<file path="config.mk">
export PLATFORM = asap7
export DESIGN_NAME = if_fetch_ctrl
export DESIGN_NICKNAME = d
export VERILOG_FILES = /design/src/rtl/if_fetch_ctrl.sv
export SDC_FILE = /design/constraint.sdc
export NUM_CORES = 1
export LEC_CHECK = 0
export ABC_CLOCK_PERIOD_IN_PS = 580
export BUFFER_PORTS_ARGS = -buffer_cell BUFx2_ASAP7_75t_R
export CAP_MARGIN = 20
export CORE_MARGIN = 1.2
export CORE_UTILIZATION = 42
export CORNER = TC
export CTS_BUF_LIST = BUFx16f_ASAP7_75t_R
export DETAILED_ROUTE_END_ITERATION = 7
export PLACE_DENSITY = 0.75
export SLEW_MARGIN = 10
export SYNTH_ARGS = -nofsm -noshare
export SYNTH_HDL_FRONTEND = slang
export SYNTH_SLANG_ARGS = --single-unit
export TNS_END_PERCENT = 5
</file>
<file path="constraint.sdc">
# times in ps, capacitances in fF
create_clock -name clk -period 580 [get_ports clk]
set_clock_uncertainty 5 [all_clocks]
set_input_delay 116 -clock clk [delete_from_list [all_inputs] [get_ports clk]]
set_output_delay 116 -clock clk [all_outputs]
set_load 2 [all_outputs]
</file>
<file path="src/rtl/if_fetch_ctrl.sv">
// Instruction-fetch front end: owns the PC and keeps one word request outstanding to imem.
// Optional IF_PERF_CNT_EN adds saturating stall and fetch counters.

module if_fetch_ctrl #(
    parameter logic [31:0] RESET_PC = 32'h0000_0000,
    parameter int unsigned TIMEOUT  = 64
) (
    input  logic        clk,
    input  logic        rst_i,
    input  logic        hold_i,
    input  logic        redirect_i,
    input  logic [31:0] target_i,
    output logic        imem_req_o,
    output logic [31:0] imem_addr_o,
    input  logic        imem_ack_i,
    input  logic [31:0] imem_data_i,
    output logic [31:0] instr_o,
    output logic [31:0] pc_plus4_o,
    output logic        fetch_stall_o,
    output logic        error_o
`ifdef IF_PERF_CNT_EN
    ,
    output logic [31:0] stall_cnt_o,
    output logic [31:0] fetch_cnt_o
`endif
);

    // state | meaning
    // IDLE  | post-reset, launches the first request next edge
    // FETCH | request outstanding, waiting for imem_ack_i
    // HAVE  | fetched word presented to IF/ID, PC advances or redirects when not held
    typedef enum logic [1:0] {IDLE, FETCH, HAVE} state_t;

    localparam logic [15:0] TO_CNT  = 16'(TIMEOUT);
    localparam logic [15:0] TO_LAST = 16'(TIMEOUT - 1);

    state_t      state_q;
    logic [29:0] pc_q;
    logic [15:0] wait_q;
    logic        unused_tgt_bits;

    // PC is kept word-aligned, so the low target bits are dropped
    assign unused_tgt_bits = ^target_i[1:0];
    assign imem_addr_o     = {pc_q, 2'b00};

    always_ff @(posedge clk) begin
        if (rst_i) begin
            state_q       <= IDLE;
            pc_q          <= RESET_PC[31:2];
            instr_o       <= 32'h0;
            pc_plus4_o    <= 32'h0;
            imem_req_o    <= 1'b0;
            fetch_stall_o <= 1'b1;
            error_o       <= 1'b0;
            wait_q        <= 16'h0;
        end else begin
            case (state_q)
                IDLE: begin
                    state_q    <= FETCH;
                    imem_req_o <= 1'b1;
                end
                FETCH: begin
                    if (imem_ack_i) begin
                        instr_o       <= imem_data_i;
                        pc_plus4_o    <= {pc_q + 30'd1, 2'b00};
                        state_q       <= HAVE;
                        imem_req_o    <= 1'b0;
                        fetch_stall_o <= 1'b0;
                        wait_q        <= 16'h0;
                    end else if (wait_q != TO_CNT) begin
                        // counter saturates at TIMEOUT; the error flag stays sticky
                        wait_q <= wait_q + 16'd1;
                        if (wait_q == TO_LAST)
                            error_o <= 1'b1;
                    end
                end
                HAVE: begin
                    if (!hold_i) begin
                        pc_q          <= redirect_i ? target_i[31:2] : pc_q + 30'd1;
                        state_q       <= FETCH;
                        imem_req_o    <= 1'b1;
                        fetch_stall_o <= 1'b1;
                    end
                end
                default: begin
                    state_q       <= IDLE;
                    imem_req_o    <= 1'b0;
                    fetch_stall_o <= 1'b1;
                end
            endcase
        end
    end

`ifdef IF_PERF_CNT_EN
    always_ff @(posedge clk) begin
        if (rst_i) begin
            stall_cnt_o <= 32'h0;
            fetch_cnt_o <= 32'h0;
        end else if (state_q == FETCH) begin
            if (stall_cnt_o != 32'hFFFF_FFFF)
                stall_cnt_o <= stall_cnt_o + 32'd1;
            if (imem_ack_i && fetch_cnt_o != 32'hFFFF_FFFF)
                fetch_cnt_o <= fetch_cnt_o + 32'd1;
        end
    end
`endif

endmodule
</file>
# After elaboration in Yosys (flattened, before gate mapping)
# Cells that the tools add are included.
[totals]
regBits = 113
rom_bits = 0
latch_bits = 0
wordCells = 37
memories = 0
ramBits = 0
[classes]
mux = 10
mul = 0
reduce_logical = 8
n_shift = 0
eq_ne = 6
n_div = 0
addsub = 2
n_lt_le_gt_ge = 0
bitwise_logic = 3
[op_table]
columns = ["cell", "count"]
rows = [
  ["two-way mux 16 bit", 2],
  ["adder 30 x 1 -> 30 bit (second input constant)", 1],
  ["two-way mux 30 bit", 1],
  ["adder 16 x 1 -> 16 bit (second input constant)", 1],
  ["== test 16 x 6 -> 1 bit (second input constant)", 1],
  ["inequality test 16 x 7 -> 1 bit (second input constant)", 1],
  ["AND reduction 2 bit", 4],
  ["one-hot mux 1 bit (3 select lines)", 2],
  ["one-hot mux 2 bit (3 select lines)", 1],
  ["two-way mux 2 bit", 2],
  ["inequality test 2 bit (second input constant)", 2],
  ["AND reduction 4 bit", 1],
  ["inverter 1 bit", 3],
  ["AND reduction 3 bit", 1],
  ["== test 2 x 1 -> 1 bit (second input constant)", 1],
  ["== test 2 bit (second input constant)", 1],
  ["zero test 2 bit", 1],
  ["two-way mux 1 bit", 2],
  ["nonzero test 2 bit", 1],
]

# Longest topological paths before layout
# Gate-level depths: netlist (run 1).
[logic_depth]
word_depth = 3
ltp_mapped = 9
mapped_depth_nobuf = 6

# Worst setup path before layout (run 1)
# Ideal clock, no wire load.
[synth_timing]
path_type = "flip-flop to flip-flop"
from = "register pc_q[0]"
to = "register pc_plus4_o[28]"
required_time_ps = 554.6
path_stages_with_launch = 10
synth_period_minus_slack_ps = 327.4
path_slack_ps = 252.6
arrival_ps = 302.0
cell_sequence = "DFFHQNx1 > BUFx6f > OR4x1 > BUFx6f > OR3x2 > OR3x1 > BUFx6f > OR3x1 > NAND2x1 > AO32x1"
[synth_via]
elab_chain_cells = 1
[synth_lines]
columns = ["item", "line_no", "source"]
rows = [
  ["start: declaration", "38", "logic [29:0] pc_q;"],
  ["start signal: assignment", "49", "pc_q <= RESET_PC[31:2];"],
  ["start signal: assignment", "79", "pc_q <= redirect_i ? target_i[31:2] : pc_q + 30'd1;"],
  ["adder 30 x 1 -> 30 bit", "65", "pc_plus4_o <= {pc_q + 30'd1, 2'b00};"],
  ["end signal: assignment", "65", ""],
  ["end: declaration", "18", "output logic [31:0] pc_plus4_o,"],
]
# No other way between the ends.
# A chain may end at the register's enable or synchronous reset.

# Worst setup path in the final report (run 1)
[layout_timing]
from = "register pc_q[0]"
to = "register pc_q[22]"
[layout_via]
elab_chain_cells = 2
[layout_lines]
columns = ["item", "line_no"]
rows = [
  ["adder 30 x 1 -> 30 bit", "79"],
  ["two-way mux 30 bit", "79"],
]
# No other way between the ends.

==> results of run 1 <==
-- cell usage in the layout, fill, tap and decap left out, types with 6 or more instances in the layout --
master,Yosys,routed
AND2x2,20,20
AND3x1,17,17
AND4x1,6,6
AO21x1,30,30
AO32x1,6,6
AOI211x1,10,10
AOI21x1,14,14
BUFx16f,0,9
BUFx2,46,161
BUFx3,0,8
DFFHQNx1,112,112
INVx1,106,106
NAND2x1,49,49
NOR2x1,14,14
OA211x2,63,63
OA21x2,19,19
OAI21x1,13,13
OR2x2,49,49
OR3x1,36,36
OR4x1,15,15
OR5x1,7,7
XNOR2x2,12,12
-- path summary, 6_finish.rpt --
path,slack (ps),cells past startpoint,start,endpoint
worst max register to register,193,6,pc_q[0],pc_q[22]
worst min-delay path,48,1,error_o,error_o
worst min register to register,48,1,error_o,error_o
worst max-delay path,193,6,pc_q[0],pc_q[22]
-- synthesized netlist by cell type, drive strengths merged, types with 15 or more instances --
cell / number / area share, %
AO21: 30 / 3.2
BUF: 49 / 4.6
OA211: 63 / 8.9
AND3: 17 / 1.8
INV: 106 / 5.6
OR3: 37 / 3.9
DFFHQN: 112 / 39
NAND2: 49 / 5.2
AND2: 20 / 2.1
OA21: 19 / 2.3
OR2: 49 / 5.2
OR4: 15 / 1.9
-- through the flow --
step	setup slack, ps	power (W)	hold WS, ps	instance area [um2]
4_1_cts	195	0.000515	49.0	97.7
2_1_floorplan	253	0.000303	47.0	82.8
3_5_place_dp	185	0.000324	48.9	94.5
5_1_grt	186	0.000525	49.6	97.7
3_3_place_gp	186	0.000324	48.7	94.5
6_report	193	0.000513	48.4	97.7
-- worst max-delay path, stage by stage (launching register included) --
cell	delay (ps)
DFFHQNx1	71
OR4x1	71
OR3x2	60
OR3x1	65
OA21x2	42
AO221x1	28
OA211x2	35
-- kinds of logic after synthesis --
| kind of cell | share of synthesized area (%) |
|---|---|
| AO/OA/AOI/OAI | 22.7 |
| AND/OR/NAND/NOR | 23.8 |
| other | 0.0529 |
| buffers and inverters | 10.2 |
| XOR/XNOR | 3.72 |
| flip-flops | 39.5 |
-- power by group through the flow --
stage | clock network [W] | logic [W] | registers (W)
floorplan | 0 | 0.0000488 | 0.000254
global placement | 0 | 0.0000681 | 0.000255
detailed placement | 0 | 0.0000685 | 0.000256
CTS | 0.000197 | 0.0000687 | 0.000250
global route | 0.000204 | 0.0000721 | 0.000249
finish | 0.000196 | 0.0000682 | 0.000249
-- state kept, by name (all words and copies together) (netlist names) --
| name | flops |
|---|---|
| imem_req_o | 1 |
| wait_q | 16 |
| instr_o | 32 |
| pc_q | 30 |
| error_o | 1 |
| pc_plus4_o | 30 |
| state_q | 1 |
| fetch_stall_o | 1 |
-- final cells by class --
class	count	share of cell area, %
clock buffer	9	2.95
clock inverter	6	0.358
inverter	106	4.76
multi-input combinational	400	42.5
sequential	112	33.4
tap	102	3.04
tie	4	0.179
timing repair buffer	169	12.7
-- per-layer routing --
layer | vias up | wire length, um | global-route usage, %
M1 | 2495 | - | -
M2 | 3383 | 737 | 19.2
M4 | 120 | 170 | 2.28
M7 | - | 0 | 0
M5 | 0 | 135 | 3.86
M3 | 373 | 852 | 16.1
M6 | 0 | 0 | 0
==> impl_metrics.csv, run 1 <==
group,metric,value,unit
setup_path,crit_path_start_kind,"register",
floorplanning,die_area,270,um2
floorplanning,core,193,um2
yosys,ys_seq_area_share,39.5,%
floorplanning,rows,51,
detailed_routing,drt-vias-per-instance,7.02,
detailed_routing,detailroute.via_count,6371,
timing,relSlewSlack,40.6,%
clocking,numClockSinks,112,
clocking,cts_tree,"built",
yosys,syn_area,82.7,um2
timing,finalHoldViolCount,0,
grt,grt_pass1_wl,2930,um
place,dp_cells,893,
power,p_leak,94.6,nW
power,power_density,5250,nW/um2
detailed_routing,drc,0,
flow_run,cap_violations,0,
detailed_routing,drt-wirelength-per-cell,2.09,um
detailed_routing,ant_nets,0,
yosys,synth_cells,668,
timing,rsz0062_at_grt,"no",
layout,multiInputGateArea,41.6,um2
clocking,clockRootBuffer,"BUFx16f",
clocking,cts_setup_buffers,0,
place,dp_hpwl,1370,um
layout,fillCellCount,1063,
yosys,yosys_warnings,1,
yosys,syn_area_per_cell,0.124,um2
clocking,htree_num_levels,3,
timing,fmax,2580,MHz
yosys,synthArstFlopShare,0,%
setup_path,cp.arrival,426,ps
power,seqPwrFrac,48.6,%
clocking,cts_buffer_depth,2,
setup_path,cp.required,619,ps
yosys,yosys_register_bits,112,
clocking,cts_resized,0,
timing,timing_max_transition_violations_final,0,
yosys,ys.flop_type,"DFFHQNx1",
timing,setup_tns,0,ps
layout,layout-area-overhead-vs-synth,18.1,%
grt,grt_max_degree,53,
floorplanning,io_pins,168,
layout,finalNonFillerCells,908,
timing,setup_viol,0,
grt,grt_use_total,8.45,%
layout,seqCellArea,32.7,um2
detailed_routing,dr.pass1.iters,4,
detailed_routing,drt-total-wl,1900,um
layout,num_antenna_cells,0,
floorplanning,fp.dieW,16.4,um
floorplanning,start_util,42.9,%
clocking,cts_buffers,9,
layout,final_core_util,50.7,%
power,p_clk_share,38.1,%
floorplanning,die_h,16.4,um
layout,nets,871,
grt,grt_overflow,0,
detailed_routing,drt_iter0_drc,124,
clocking,postCtsHoldBufs,0,
hold_path,hp-class,"reg2reg",
power,ir_drop,0.00195,V
clocking,path_clk_slew,13,ps
setup_path,critical_path_class,"reg2reg",
power,p_int,0.000385,W
outcome,status,"finished clean",
timing,fin_crit,387,ps
power,switching_power,0.000128,W
power,swShare,24.9,%
grt,grt_pass1_vias,6015,
power,pwr-share-comb,13.3,%
setup_path,crit_path_end_kind,"register",
clocking,clk_latency,51,ps
setup_path,crit_path_max_fanout,10,
layout,drive_gt1_share,43.8,%
yosys,yosysUniqueCellTypes,30,
timing,worst_slew_pin_slew,190,ps
timing,period_share,66.8,%
place,portBuffers,161,
place,place_congestion,0.562,
Power figures use the tool's default switching activity.
==> run 2: changes to the inputs <==
- ABC_CLOCK_PERIOD_IN_PS: 580 -> 378
- clock period: 580 -> 378 ps (I/O delays scaled with it)
==> impl_metrics.csv, run 2 (synthesis results as in run 1) <==
group,metric,value,unit
hold_path,hold_path_end,"error_o",
detailed_routing,drt-wirelength-per-cell,2.04,um
clocking,path_clk_slew,12,ps
grt,grt_pass1_wl,2890,um
power,power_density,7990,nW/um2
detailed_routing,dr.pass1.iters,4,
layout,layout-area-overhead-vs-synth,19.5,%
power,ir_drop,0.00309,V
layout,final_common_cell,"BUFx2",
timing,rsz0062_at_grt,"no",
layout,mostFrequentLayoutCells,"161 x BUFx2, 112 x DFFHQNx1, 105 x INVx1",
place,place_congestion,0.559,
timing,relSlewSlack,48.9,%
timing,setup_viol,0,
timing,fin_crit,363,ps
layout,drive_gt1_share,44.7,%
clocking,cts_buffers,9,
floorplanning,io_pins,168,
hold_path,holdPathStages,1,
clocking,cts_buffer_depth,2,
clocking,clockRootBuffer,"BUFx16f",
power,pwr-share-comb,13.6,%
timing,period_share,96.0,%
detailed_routing,drt-vias-per-instance,6.95,
clocking,clk_latency,50,ps
timing,holdWs,48.7,ps
clocking,cts_resized,0,
grt,grt_pass1_vias,5915,
timing,fmax,2760,MHz
timing,timing_max_transition_violations_final,0,
power,seqPwrFrac,48.2,%
power,swShare,24.9,%
setup_path,crit_path_max_fanout,10,
layout,top_regs,"instr_o: 32 flops, pc_plus4_o: 30 flops, pc_q: 30 flops",
floorplanning,rows,51,
floorplanning,die_h,16.4,um
setup_path,cp.required,414,ps
layout,nets,882,
power,totalPowerFinal,0.000790,W
setup_path,reg2reg_depth,6,
setup_path,crit_path_end_kind,"register",
grt,grt_overflow,0,
clocking,cts_setup_buffers,0,
setup_path,r2r_end,"pc_q[22]",
layout,fillCellCount,1072,
setup_path,critPathMaxStageDelay,66,ps
floorplanning,core,193,um2
floorplanning,fp.dieW,16.4,um
detailed_routing,drt_iter0_drc,108,
hold_path,hold_path.startpoint,"error_o",
grt,grt_use_total,8.31,%
timing,worst_slew_pin_slew,164,ps
place,dp_hpwl,1370,um
setup_path,r2r_slack,15,ps
timing,setup_tns,0,ps
flow_run,cap_violations,0,
layout,design_area,98.8,um2
power,p_clk_share,38.2,%
place,placedInstanceArea,95.5,um2
place,portBuffers,161,
detailed_routing,ant_nets,0,
floorplanning,start_util,42.9,%
setup_path,crit_path_start_kind,"register",
timing,finalHoldViolCount,0,
setup_path,critical_path_class,"reg2reg",
layout,top_register,"instr_o",
layout,num_antenna_cells,0,
detailed_routing,detailroute.via_count,6391,
power,p_leak,96.9,nW
clocking,postCtsHoldBufs,0,
clocking,cts_tree,"built",
outcome,status,"finished clean",
power,p_int,0.000593,W
detailed_routing,drt-total-wl,1870,um
clocking,numClockSinks,112,
detailed_routing,drc,0,
hold_path,hp-class,"reg2reg",
setup_path,crit_chain,"OR4x1 > OR3x2 > OR3x1 > OA21x2 > AO221x1 > OA211x2",
setup_path,slowest_stage,"OR3x1",
grt,grt_max_degree,53,
layout,largest_reg_flops,32,
setup_path,cp.arrival,398,ps
floorplanning,die_area,270,um2
setup_path,r2r_start,"pc_q[2]",
clocking,htree_num_levels,3,
power,switching_power,0.000197,W
[run 2: power groups by stage]
stage | logic, W | registers [W] | clock network, W
finish | 0.000107 | 0.000381 | 0.000302
global route | 0.000113 | 0.000381 | 0.000314
CTS | 0.000108 | 0.000381 | 0.000303
detailed placement | 0.000108 | 0.000391 | 0
global placement | 0.000107 | 0.000391 | 0
floorplan | 0.0000748 | 0.000390 | 0
[run 2: how the worst max path moves through the flow]
stage,from,endpoint,slack [ps]
floorplan,pc_q[0],pc_plus4_o[28],51
global placement,pc_q[2],pc_q[22],26
detailed placement,pc_q[2],pc_q[22],22
CTS,pc_q[2],pc_q[22],19
global route,pc_q[2],pc_q[22],6
finish,pc_q[2],pc_q[22],15
[run 2: layer usage]
metal / track usage (%) / share of wire, % / wire length, um
M2: 19.5 / 41 / 763
M3: 15.4 / 44 / 824
M4: 2.04 / 8.2 / 154
M5: 3.87 / 7.0 / 132
M6: 0 / 0 / 0
M7: 0 / 0 / 0
[run 2: per-stage QoR]
step                utilization [%]  cells  setup WS, ps
finish                         51.3    920          15.3
detailed placement             49.6    904          22.0
global placement               49.6    904          26.0
global route                   51.3    920          6.41
floorplan                         -    671          50.6
CTS                            51.3    920          19.3
[run 2: area by class of cell]
class / count / area (um2) / area share (%)
Clock buffer: 9 / 2.89 / 2.92
Timing Repair Buffer: 180 / 13.5 / 13.7
Inverter: 106 / 4.65 / 4.71
Clock inverter: 7 / 0.408 / 0.413
Sequential cell: 112 / 32.7 / 33.0
Tap cell: 102 / 2.97 / 3.01
Multi-Input combinational cell: 400 / 41.6 / 42.1
Tie cell: 4 / 0.175 / 0.177
[run 2: worst max-delay path, delay by kind of cell, from the launching register on]
family | cells | cell delay [ps]
and+or+nand+nor | 3 | 177
AOI/OAI and AO/OA | 3 | 104
DFF | 1 | 65
